===== config.mk =====
export PLATFORM = ihp-sg13g2
export DESIGN_NAME = gray_counter
export DESIGN_NICKNAME = d
export VERILOG_FILES = /design/src/rtl/gray_counter_pkg.sv /design/src/rtl/gray_counter_gray2bin.sv /design/src/rtl/gray_counter.sv
export SDC_FILE = /design/constraint.sdc
export NUM_CORES = 1
export LEC_CHECK = 0
export CAP_MARGIN = 20
export CORE_AREA = 18 18 81 84
export CTS_CLUSTER_SIZE = 7
export DETAILED_ROUTE_END_ITERATION = 6
export DIE_AREA = 0 0 99 102
export DONT_BUFFER_PORTS = 1
export SYNTH_ARGS = -nofsm -noshare
export SYNTH_HDL_FRONTEND = slang
export SYNTH_SLANG_ARGS = --single-unit

===== constraint.sdc =====
create_clock -name clk -period 1.9 [get_ports clk]
set_clock_uncertainty 0.15 [all_clocks]
set_input_delay 0.38 -clock clk [delete_from_list [all_inputs] [get_ports clk]]
set_output_delay 0.38 -clock clk [all_outputs]
set_load 0.05 [all_outputs]

===== src/rtl/gray_counter_pkg.sv =====
// Shared encodings and the binary-to-Gray converter for the Gray counter slice.
package gray_counter_pkg;

    localparam logic DIR_UP    = 1'b1;
    localparam logic DIR_DN    = 1'b0;
    localparam bit   MODE_WRAP = 1'b1;
    localparam bit   MODE_SAT  = 1'b0;

    // Callers size the result back down to their own width.
    function automatic logic [31:0] bin2gray(input logic [31:0] bin);
        return bin ^ (bin >> 1);
    endfunction

endpackage


===== src/rtl/gray_counter_gray2bin.sv =====
// Combinational Gray-to-binary decoder used on the load path.
module gray_counter_gray2bin #(
    parameter int unsigned WIDTH = 4
) (
    input  logic [WIDTH-1:0] gray_i,
    output logic [WIDTH-1:0] bin_o
);

    // Each binary bit is the parity of all Gray bits at or above it.
    for (genvar i = 0; i < WIDTH; i++) begin : g_bit
        assign bin_o[i] = ^gray_i[WIDTH-1:i];
    end

endmodule


===== src/rtl/gray_counter.sv =====
// Up/down binary counter with registered Gray and binary outputs, wrap or
// saturate at the limits, and a terminal-count event flag.
module gray_counter
    import gray_counter_pkg::*;
#(
    parameter int unsigned WIDTH = 4,
    parameter bit          WRAP  = 1'b1
) (
    input  logic             clk,
    input  logic             rst_n,
    input  logic             en,
    input  logic             up_dn,
    input  logic             load,
    input  logic             load_gray,
    input  logic [WIDTH-1:0] load_val,
    output logic [WIDTH-1:0] gray,
    output logic [WIDTH-1:0] binary,
    output logic             tc
);

    localparam logic [WIDTH-1:0] MaxVal = '1;
    localparam logic [WIDTH-1:0] OneVal = WIDTH'(1);

    logic [WIDTH-1:0] bin_q, bin_d;
    logic [WIDTH-1:0] gray_q, gray_d;
    logic             tc_q, tc_d;
    logic [WIDTH-1:0] load_dec;

    gray_counter_gray2bin #(
        .WIDTH (WIDTH)
    ) u_gray2bin (
        .gray_i (load_val),
        .bin_o  (load_dec)
    );

    always_comb begin
        bin_d = bin_q;
        tc_d  = 1'b0;
        if (load) begin
            bin_d = load_gray ? load_dec : load_val;
        end else if (en) begin
            if (up_dn == DIR_UP) begin
                if (bin_q == MaxVal) begin
                    tc_d = 1'b1;
                    if (WRAP == MODE_WRAP) begin
                        bin_d = '0;
                    end
                end else begin
                    bin_d = bin_q + OneVal;
                end
            end else begin
                if (bin_q == '0) begin
                    tc_d = 1'b1;
                    if (WRAP == MODE_WRAP) begin
                        bin_d = MaxVal;
                    end
                end else begin
                    bin_d = bin_q - OneVal;
                end
            end
        end
        // Gray derives from the next binary so both registers update together.
        gray_d = WIDTH'(bin2gray(32'(bin_d)));
    end

    always_ff @(posedge clk or negedge rst_n) begin
        if (!rst_n) begin
            bin_q  <= '0;
            gray_q <= '0;
            tc_q   <= 1'b0;
        end else begin
            bin_q  <= bin_d;
            gray_q <= gray_d;
            tc_q   <= tc_d;
        end
    end

    assign binary = bin_q;
    assign gray   = gray_q;
    assign tc     = tc_q;

endmodule

==> out/summary.txt, run 1 <==
status: finished, final reports clean
Fin Setup TNS: 0 ns
number of instances in the synthesized netlist: 62
critical path required time: 1.78 ns
startpoint of the worst-slack reg-to-reg timing path: binary[1]
placement-stage cell area: 994 um2
Crit. Startpoint: binary[1]
critical setup path kind: flip-flop to flip-flop
cell area after technology mapping: 1070 um2
post-cts hold buffer count: 0
number of register bits inferred by synthesis: 8
CTS root buf: sg13g2_buf_2
number of nets produced by synthesis: 72
buffers inserted during post-CTS setup optimization: 0
crit share post-route: 73.6%
antenna violations before repair: 0
Final Setup Violations: 0
1st-pass router iterations: 3
count of antenna diodes in the layout: 0
leakage component of the power: 190 nW
width of the die: 99 um
Finished Core Util: 25.5%
RSZ-0062 raised after global routing: false
standard-cell rows: 17
starting density of the core: 26.6%
Remaining Overflow, GRT: 0
min-delay worst type: input port to flip-flop
Layout fillers: 280
Routed Wire Length: 1.59 mm
routed wl Metal4: 0 um
highest-count cells in the layout ignoring fill and taps: 9 x sg13g2_xnor2_1, 8 x sg13g2_dfrbpq_1, 7 x sg13g2_nand2b_1, 7 x sg13g2_xor2_1, 6 x sg13g2_a21oi_1
dominant synthesized flop cell: sg13g2_dfrbpq_1
sum of internal, switching and leakage power: 0.508 mW
type of origin of the critical path: flip-flop
via count normalized by instance count: 5.57
pins over their fanout limit: 0
DRC violations left: 0
worst slack, placed: 0.510 ns
count of warnings emitted by yosys: 1
total half-perimeter wirelength after legalization and detailed placement: 1.39 mm
number of nets at the end of the flow: 75
Final Cell Area: 1020 um2
RD Place Congestion: 0.478
ordered list of cells on the worst path: buf_1 -> and3_1 -> o21ai_1 -> xor2_1 -> xnor2_1 -> mux2_1
final worst-path setup slack: 0.502 ns
clock sink total: 8
peak clock frequency supported by timing: 715 MHz
largest net degree at the start of global routing: 13
final period demand of the worst path: 1.40 ns
critical path fanouts, max: 6
maximum level of the CTS H-tree: 1
number of well taps: 0
Final Hold Fails: 0
post-synthesis cell type count: 19
CTS tree: done
Metal2 wire length: 790 um
violation count after the first detailed-route iteration: 8
detailed-routed wire length on Metal3: 794 um
sequential share of the synthesized area: 36.8%
final worst hold slack: 0.153 ns
height of the die: 102 um
most frequent standard cell in the layout excluding fill and tap cells: sg13g2_xnor2_1
clock transition at the registers of the reported paths: 0.04 ns
Die Footprint: 10,100 um2
cts bufs inserted: 3
Final ANT Viol Nets: 0
hold wc startpoint: load
via count: 351
IO Pins: 19
worst-case headroom to the max-slew limit: 83.3%
power density over cell area: 497 nW/um2
Worst-Skew Late Latency: 0.14 ns
largest stage delay on the critical path: 0.35 ns
largest vdd supply drop: 1690 uV
average cell area after synthesis: 17.2 um2
via count of the first global-routing pass: 384
cell with the biggest individual delay on the critical path: sg13g2_dfrbpq_1
Area Growth Syn to Fin: -4.09%
Least-Margin Pin Slew: 0.420 ns
post-cts sizing count: 0
non-filler cells, final: 63
port buffer count: 0
global-route wire length before repair: 2.58 mm
global-route usage over all layers: 2.40%
Crit path arrival time: 1.28 ns
capturing element type of the critical path: flip-flop
Wirelength per Cell: 25.2 um
max-cap violation count: 0
share of final-layout standard cells stronger than drive strength 1: 11.1%
Placed Cells incl. Taps: 60
core area: 4010 um2
Slew Limit Fails: 0
Max Buffers Root-to-Sink: 2
-- flip-flops by register name (all words and copies together), names as in the netlist --
signal and flops:
binary 4, gray 3, tc 1
-- cells in the mapped netlist, types with 2 or more instances --
cell type,n,share of area [%]
sg13g2_mux2_1,2,3.4
sg13g2_xor2_1,7,9.5
sg13g2_dfrbpq_1,8,37
sg13g2_buf_1,2,1.4
sg13g2_xnor2_1,9,12
sg13g2_mux2_2,2,3.7
sg13g2_nor2_1,3,2.0
sg13g2_o21ai_1,3,2.6
sg13g2_nand2_1,5,3.4
sg13g2_nand2b_1,7,6.0
sg13g2_a21oi_1,6,5.1
-- cells by family (layout without fill, tap and decap cells) --
kind of cell | Yosys count | after routing | share of synthesized area (%)
XOR/XNOR | 16 | 16 | 21.8
flip-flops | 8 | 8 | 36.8
buffers and inverters | 5 | 6 | 8.69
AO/OA/AOI/OAI | 9 | 9 | 7.67
AND/OR/NAND/NOR | 20 | 20 | 17.9
multiplexers | 4 | 4 | 7.16
-- layer usage --
metal | GRT usage, % | share of wire (%)
Metal5 | 0 | 0
Metal4 | 0 | 0
Metal3 | 3.98 | 50
Metal2 | 5.78 | 50
-- worst paths after layout --
check	endpoint	slack, ns	cells past startpoint
worst max-delay path	gray[2]	0.50	6
worst min-delay path	binary[0]	0.15	1
worst max register to register	gray[2]	0.50	6
worst min register to register	tc	0.18	2
max in group asynchronous	gray[2]	1.40	0
min in group asynchronous	gray[1]	0.18	0
-- worst max-delay path: cells and delay by family, from the launching register on --
family / cells / cell delay (ns)
AND/OR/NAND/NOR: 1 / 0.15
AO/OA/AOI/OAI: 1 / 0.07
XOR/XNOR: 2 / 0.24
flip-flops: 1 / 0.35
multiplexers: 1 / 0.11
buffers and inverters: 1 / 0.20
-- where the power goes --
group / switching [mW] / internal (mW)
Combinational: 0.0506 / 0.0566
Clock: 0.0308 / 0.0311
Sequential: 0.0699 / 0.269
Total: 0.151 / 0.357
-- layout make-up --
class | instances | area (um2) | area share [%]
Timing Repair Buffer | 3 | 21.8 | 2.13
Clock buffer | 3 | 27.2 | 2.66
Sequential cell | 8 | 392 | 38.4
Multi-Input combinational cell | 49 | 581 | 56.8
Power figures use the tool's default switching activity.
==> inputs of run 2 (changes only) <==
--- a/config.mk
+++ b/config.mk
@@ -5,6 +5,7 @@
 export SDC_FILE = /design/constraint.sdc
 export NUM_CORES = 1
 export LEC_CHECK = 0
+export ABC_AREA = 1
 export CAP_MARGIN = 20
 export CORE_AREA = 18 18 81 84
 export CTS_CLUSTER_SIZE = 7
==> constraint.sdc (replaced) <==
create_clock -name clk -period 1.23 [get_ports clk]
set_clock_uncertainty 0.15 [all_clocks]
set_input_delay 0.246 -clock clk [delete_from_list [all_inputs] [get_ports clk]]
set_output_delay 0.246 -clock clk [all_outputs]
set_load 0.05 [all_outputs]
==> out/summary.txt, run 2 <==
Least-Margin Pin Slew: 0.230 ns (-0.190 ns)
clock sink total: 8 (unchanged)
Fin Setup TNS: 0 ns (unchanged)
cts bufs inserted: 3 (unchanged)
final worst hold slack: 0.0389 ns (-0.114 ns)
capturing element type of the critical path: flip-flop
1st-pass router iterations: 4 (+1)
top cells by instance count after synthesis: 28 x sg13g2_nand2_1, 12 x sg13g2_nand3_1, 8 x sg13g2_dfrbpq_1, 8 x sg13g2_inv_1
Finished Core Util: 26.5% (+1.0 points)
most frequent standard cell in the layout excluding fill and tap cells: sg13g2_nand2_1
antenna violations before repair: 0 (unchanged)
height of the die: 102 um (unchanged)
Final ANT Viol Nets: 0 (unchanged)
cell area after technology mapping: 992 um2 (-6.8%)
detailed-routed wire length on Metal3: 752 um (-5.3%)
standard-cell rows: 17 (unchanged)
CTS root buf: sg13g2_buf_2
core area: 4010 um2 (unchanged)
basic-gate share of the synthesized area counting and, or, nand and nor cells: 39.5% (+22 points)
clock transition at the registers of the reported paths: 0.05 ns (about the same)
largest vdd supply drop: 11,200 uV (+560%)
total half-perimeter wirelength after legalization and detailed placement: 1.57 mm (+13%)
number of cells on the worst reg-to-reg path: 10 (+4)
Final Hold Fails: 0 (unchanged)
worst-case headroom to the max-slew limit: 90.8% (+7.6 points)
dominant cell type by area after synthesis: sg13g2_dfrbpq_1
startpoint of the worst-slack reg-to-reg timing path: binary[0]
routed wl Metal4: 11 um (+11 um)
xor and xnor fraction of the mapped netlist area: 8.78% (-13 points)
critical setup path kind: flip-flop to flip-flop
starting density of the core: 24.8% (-1.8 points)
peak clock frequency supported by timing: 899 MHz (+26%)
critical path required time: 1.12 ns (-0.66 ns)
number of nets produced by synthesis: 90 (+25%)
average cell area after synthesis: 12.4 um2 (-28%)
width of the die: 99 um (unchanged)
highest-count cells in the layout ignoring fill and taps: 28 x sg13g2_nand2_1, 12 x sg13g2_nand3_1, 7 x sg13g2_inv_1, 7 x sg13g2_dfrbpq_1
multi-input gate area in the final layout: 550 um2 (-5.3%)
leakage component of the power: 184 nW (-2.8%)
final period demand of the worst path: 1.11 ns (-0.286 ns)
final worst-path setup slack: 0.118 ns (-0.384 ns)
IO Pins: 19 (unchanged)
maximum level of the CTS H-tree: 1 (unchanged)
Layout fillers: 296 (+5.7%)
buffers inserted during post-CTS setup optimization: 0 (unchanged)
number of well taps: 0 (unchanged)
critical path fanouts, max: 6 (unchanged)
port buffer count: 0 (unchanged)
share of final-layout standard cells stronger than drive strength 1: 11.5% (+0.38 points)
global-route wire length before repair: 3.00 mm (+16%)
CTS tree: done
number of register bits inferred by synthesis: 8 (unchanged)
multiplexer share of the synthesized area: 0% (-7.2 points)
number of instances in the synthesized netlist: 80 (+29%)
Remaining Overflow, GRT: 0 (unchanged)
Largest register FFs: 4 (unchanged)
placement-stage cell area: 1020 um2 (+2.9%)
RD Place Congestion: 0.485 (+1.5%)
min-delay worst type: input port to asynchronous set/reset pin
area fraction in compound gates after synthesis: 6.40% (-1.3 points)
setup slack on the worst flop-to-flop path: 0.12 ns (-0.38 ns)
count of antenna diodes in the layout: 0 (unchanged)
Placed Cells incl. Taps: 84 (+40%)
Routed Wire Length: 1.86 mm (+17%)
status: finished, final reports clean
top post-synthesis cells by area: sg13g2_dfrbpq_1 39%, sg13g2_nand2_1 20%, sg13g2_nand3_1 11%
sum of internal, switching and leakage power: 0.734 mW (+45%)
endpoint of the worst-slack reg-to-reg timing path: gray[2]
via count normalized by instance count: 5.56 (-0.15%)
post-synthesis cell type count: 15 (-4)
max-cap violation count: 0 (unchanged)
Die Footprint: 10,100 um2 (unchanged)
sequential share of the synthesized area: 39.5% (+2.7 points)
RSZ-0062 raised after global routing: false
Crit path arrival time: 1.00 ns (-0.28 ns)
power density over cell area: 692 nW/um2 (+39%)
Sequential cell area: 394 um2 (+0.46%)
number of nets at the end of the flow: 99 (+32%)
global-route usage over all layers: 2.73% (+0.33 points)
DRC violations left: 0 (unchanged)
Final Cell Area: 1060 um2 (+3.9%)
Area Growth Syn to Fin: 6.95%
largest net degree at the start of global routing: 9 (-4)
via count of the first global-routing pass: 475 (+24%)
pins over their fanout limit: 0 (unchanged)
violation count after the first detailed-route iteration: 43 (+35)
count of warnings emitted by yosys: 1 (unchanged)
Final Setup Violations: 0 (unchanged)
most common cell in the netlist: sg13g2_nand2_1
Max Buffers Root-to-Sink: 2 (unchanged)
non-filler cells, final: 87 (+38%)
dominant synthesized flop cell: sg13g2_dfrbpq_1
type of origin of the critical path: flip-flop
Slew Limit Fails: 0 (unchanged)
worst slack, placed: 0.0793 ns (-0.430 ns)
Worst-Skew Late Latency: 0.15 ns (about the same)
crit share post-route: 90.4% (+17 points)
area share of the largest cell type after synthesis: 39.5% (+2.7 points)
combinational family with the most area after synthesis: simple AND/OR/NAND/NOR gates
via count: 484 (+38%)
Wirelength per Cell: 21.3 um (-15%)
Metal2 wire length: 1.09 mm (+38%)
-- run 2: changes by cell type after synthesis, moves of 2 or more --
| cell | change |
|---|---|
| sg13g2_a21oi_1 | -2 |
| sg13g2_inv_1 | +8 |
| sg13g2_mux2_1 | -2 |
| sg13g2_mux2_2 | -2 |
| sg13g2_nand2_1 | +23 |
| sg13g2_nand2b_1 | -5 |
| sg13g2_nand3_1 | +12 |
| sg13g2_xnor2_1 | -5 |
| sg13g2_xor2_1 | -5 |
-- run 2: worst max-delay path by stage --
stage | from | endpoint
final | binary[0] | gray[2]
after global routing | binary[0] | gray[1]
after CTS | binary[0] | gray[2]
after detailed placement | up_dn | gray[2]
after global placement | load_val[2] | gray[0]
after floorplan | binary[0] | gray[2]
-- run 2: cell families after synthesis --
group                  Yosys count
flip-flops                       8
AND/OR/NAND/NOR                 49
AO/OA/AOI/OAI                    7
buffers and inverters           10
XOR/XNOR                         6
-- run 2: repair_timing --
item,4_1_cts,5_1_grt
setup endpoints to repair,0,3
gates resized for setup,0,4
hold buffers,0,0
hold endpoints to repair,0,0
-- run 2: area by class of cell --
type                            instances  share of cell area (%)
Sequential cell                         8                    37.1
Timing Repair Buffer                    5                    3.59
Multi-Input combinational cell         62                    51.8
Clock buffer                            3                    2.56
Inverter                                9                    4.96
-- run 2: worst max-delay path, cell delays in order (launching register included) --
cell             delay (ns)
sg13g2_dfrbpq_2        0.22
sg13g2_nand2_1         0.09
sg13g2_nor2_2          0.07
sg13g2_nand2_1         0.05
sg13g2_nand2_1         0.05
sg13g2_nand3_1         0.11
sg13g2_nand2_1         0.07
sg13g2_nand2_1         0.05
sg13g2_nand2_1         0.05
sg13g2_nand2_1         0.05
sg13g2_nand2_1         0.04
-- run 2: metal layers --
metal | vias up | GRT usage [%] | part of all wire [%]
Metal1 | 272 | - | -
Metal2 | 208 | 7.66 | 59
Metal3 | 4 | 3.68 | 41
Metal4 | 0 | 0 | 0.59
Metal5 | - | 0 | 0
-- run 2: report_power, final --
group          total, mW  internal, mW  switching, mW
clock network      0.100        0.0481         0.0517
logic              0.160        0.0532          0.107
registers          0.474         0.408         0.0658
==> inputs of run 3 (changes only) <==
--- a/config.mk
+++ b/config.mk
@@ -5,13 +5,14 @@
 export SDC_FILE = /design/constraint.sdc
 export NUM_CORES = 1
 export LEC_CHECK = 0
-export ABC_AREA = 1
 export CAP_MARGIN = 20
 export CORE_AREA = 18 18 81 84
+export CTS_BUF_LIST = sg13g2_buf_8
 export CTS_CLUSTER_SIZE = 7
 export DETAILED_ROUTE_END_ITERATION = 6
 export DIE_AREA = 0 0 99 102
 export DONT_BUFFER_PORTS = 1
+export GPL_ROUTABILITY_DRIVEN = 0
 export SYNTH_ARGS = -nofsm -noshare
 export SYNTH_HDL_FRONTEND = slang
 export SYNTH_SLANG_ARGS = --single-unit
==> out/summary.txt, run 3 (same netlist as run 1, synthesis figures left out) <==
Fin Setup TNS: 0 ns (unchanged)
leakage component of the power: 186 nW (+0.91%)
largest net degree at the start of global routing: 13 (+4)
clock transition at the registers of the reported paths: 0.02 ns (-0.03 ns)
type of origin of the critical path: flip-flop
worst-case headroom to the max-slew limit: 91.1% (+0.25 points)
standard-cell rows: 17 (unchanged)
violation count after the first detailed-route iteration: 10 (-77%)
detailed-routed wire length on Metal3: 785 um (+4.4%)
Worst-Skew Late Latency: 0.12 ns (-0.03 ns)
global-route usage over all layers: 2.50% (-0.23 points)
core area: 4010 um2 (unchanged)
share of final-layout standard cells stronger than drive strength 1: 16.2% (+4.7 points)
via count: 393 (-19%)
height of the die: 102 um (unchanged)
IO Pins: 19 (unchanged)
net switching share of the total power: 27.5% (-3.1 points)
CTS tree: done
Final Cell Area: 1110 um2 (+4.3%)
Clock power frac: 26.3% (+13 points)
max-cap violation count: 0 (unchanged)
starting density of the core: 26.6% (+1.8 points)
pins over their fanout limit: 0 (unchanged)
peak clock frequency supported by timing: 897 MHz (-0.21%)
Final Hold Fails: 0 (unchanged)
Power Internal: 0.699 mW (+37%)
Final Setup Violations: 0 (unchanged)
DRC violations left: 0 (unchanged)
Routed Wire Length: 1.76 mm (-5.3%)
combinational share of power: 21.7% (about the same)
total half-perimeter wirelength after legalization and detailed placement: 1.45 mm (-7.4%)
Remaining Overflow, GRT: 0 (unchanged)
critical setup path kind: flip-flop to flip-flop
buffers inserted during post-CTS setup optimization: 0 (unchanged)
placement-stage cell area: 1030 um2 (+0.71%)
critical path required time: 1.08 ns (-0.04 ns)
min-delay worst type: input port to flip-flop
sum of internal, switching and leakage power: 0.964 mW (+31%)
antenna violations before repair: 0 (unchanged)
1st-pass router iterations: 2 (-2)
count of antenna diodes in the layout: 0 (unchanged)
cts bufs inserted: 3 (unchanged)
width of the die: 99 um (unchanged)
crit share post-route: 90.6% (+0.19 points)
global-route wire length before repair: 2.62 mm (-13%)
largest vdd supply drop: 2110 uV (-81%)
Slew Limit Fails: 0 (unchanged)
final period demand of the worst path: 1.11 ns (+0.00237 ns)
Least-Margin Pin Slew: 0.223 ns (-0.00633 ns)
clock sink total: 8 (unchanged)
via count of the first global-routing pass: 394 (-17%)
critical path fanouts, max: 5 (-1)
Die Footprint: 10,100 um2 (unchanged)
Largest register FFs: 4 (unchanged)
highest-count cells in the layout ignoring fill and taps: 9 x sg13g2_xnor2_1, 7 x sg13g2_nand2b_1, 7 x sg13g2_xor2_1
number of nets at the end of the flow: 79 (-20%)
CTS root buf: sg13g2_buf_8
capturing element type of the critical path: flip-flop
port buffer count: 0 (unchanged)
Metal2 wire length: 971 um (-11%)
status: finished, final reports clean
maximum level of the CTS H-tree: 1 (unchanged)
power density over cell area: 871 nW/um2 (+26%)
Area Growth Syn to Fin: 3.92%
most frequent standard cell in the layout excluding fill and tap cells: sg13g2_xnor2_1
Crit path arrival time: 0.97 ns (-0.03 ns)
post-cts sizing count: 0 (unchanged)
Final ANT Viol Nets: 0 (unchanged)
via count normalized by instance count: 5.78 (+3.9%)
fraction of power consumed by sequential logic: 52.0% (-13 points)
post-cts hold buffer count: 0 (unchanged)
routed wl Metal4: 0 um (-100%)
RSZ-0062 raised after global routing: false
number of well taps: 0 (unchanged)
Wirelength per Cell: 25.8 um (+21%)
Switch Pwr: 0.265 mW (+18%)
Max Buffers Root-to-Sink: 2 (unchanged)
-- run 3: power groups by stage --
stage	clock (mW)	combinational, mW	sequential, mW
5_1_grt	0.270	0.227	0.509
4_1_cts	0.258	0.211	0.504
3_3_place_gp	0	0.208	0.506
6_report	0.253	0.209	0.502
2_1_floorplan	0	0.182	0.533
3_5_place_dp	0	0.210	0.506
-- run 3: stage by stage --
stage / utilization, % / std cells / hold slack (ns) / worst slack [ns]
after floorplan: - / 62 / 0.193 / 0.00280
after global placement: 25.7 / 64 / 0.178 / 0.124
after detailed placement: 25.7 / 64 / 0.176 / 0.109
after CTS: 27.6 / 68 / 0.0470 / 0.121
after global routing: 27.6 / 68 / 0.0541 / 0.0551
final: 27.6 / 68 / 0.0469 / 0.115
-- run 3: final cells by class --
type / instances / area (um2)
Multi-Input combinational cell: 49 / 581
Timing Repair Buffer: 7 / 52.6
Fill cell: 278 / 2900
Clock buffer: 3 / 70.8
Sequential cell: 8 / 397
Clock inverter: 1 / 5.44
-- run 3: metal layers --
layer   share of wire (%)  track usage [%]
Metal4                  0                0
Metal5                  0                0
Metal2                 55             6.44
Metal3                 45             3.83
-- run 3: worst max-delay path, stage by stage (launching register included) --
cell and delay [ns]:
sg13g2_dfrbpq_2 0.22, sg13g2_and4_2 0.21, sg13g2_o21ai_1 0.07, sg13g2_xnor2_1 0.13, sg13g2_xnor2_1 0.11, sg13g2_mux2_1 0.12
-- run 3: final timing paths --
path                       startpoint         to  slack [ns]  depth (start not counted)
setup / recovery            binary[2]    gray[2]        0.12                          5
hold / removal                   load  binary[0]        0.05                          1
setup reg to reg            binary[2]    gray[2]        0.12                          5
hold reg to reg             binary[3]         tc        0.19                          2
max in group asynchronous       rst_n  binary[1]        0.84                          0
min in group asynchronous       rst_n         tc        0.07                          0
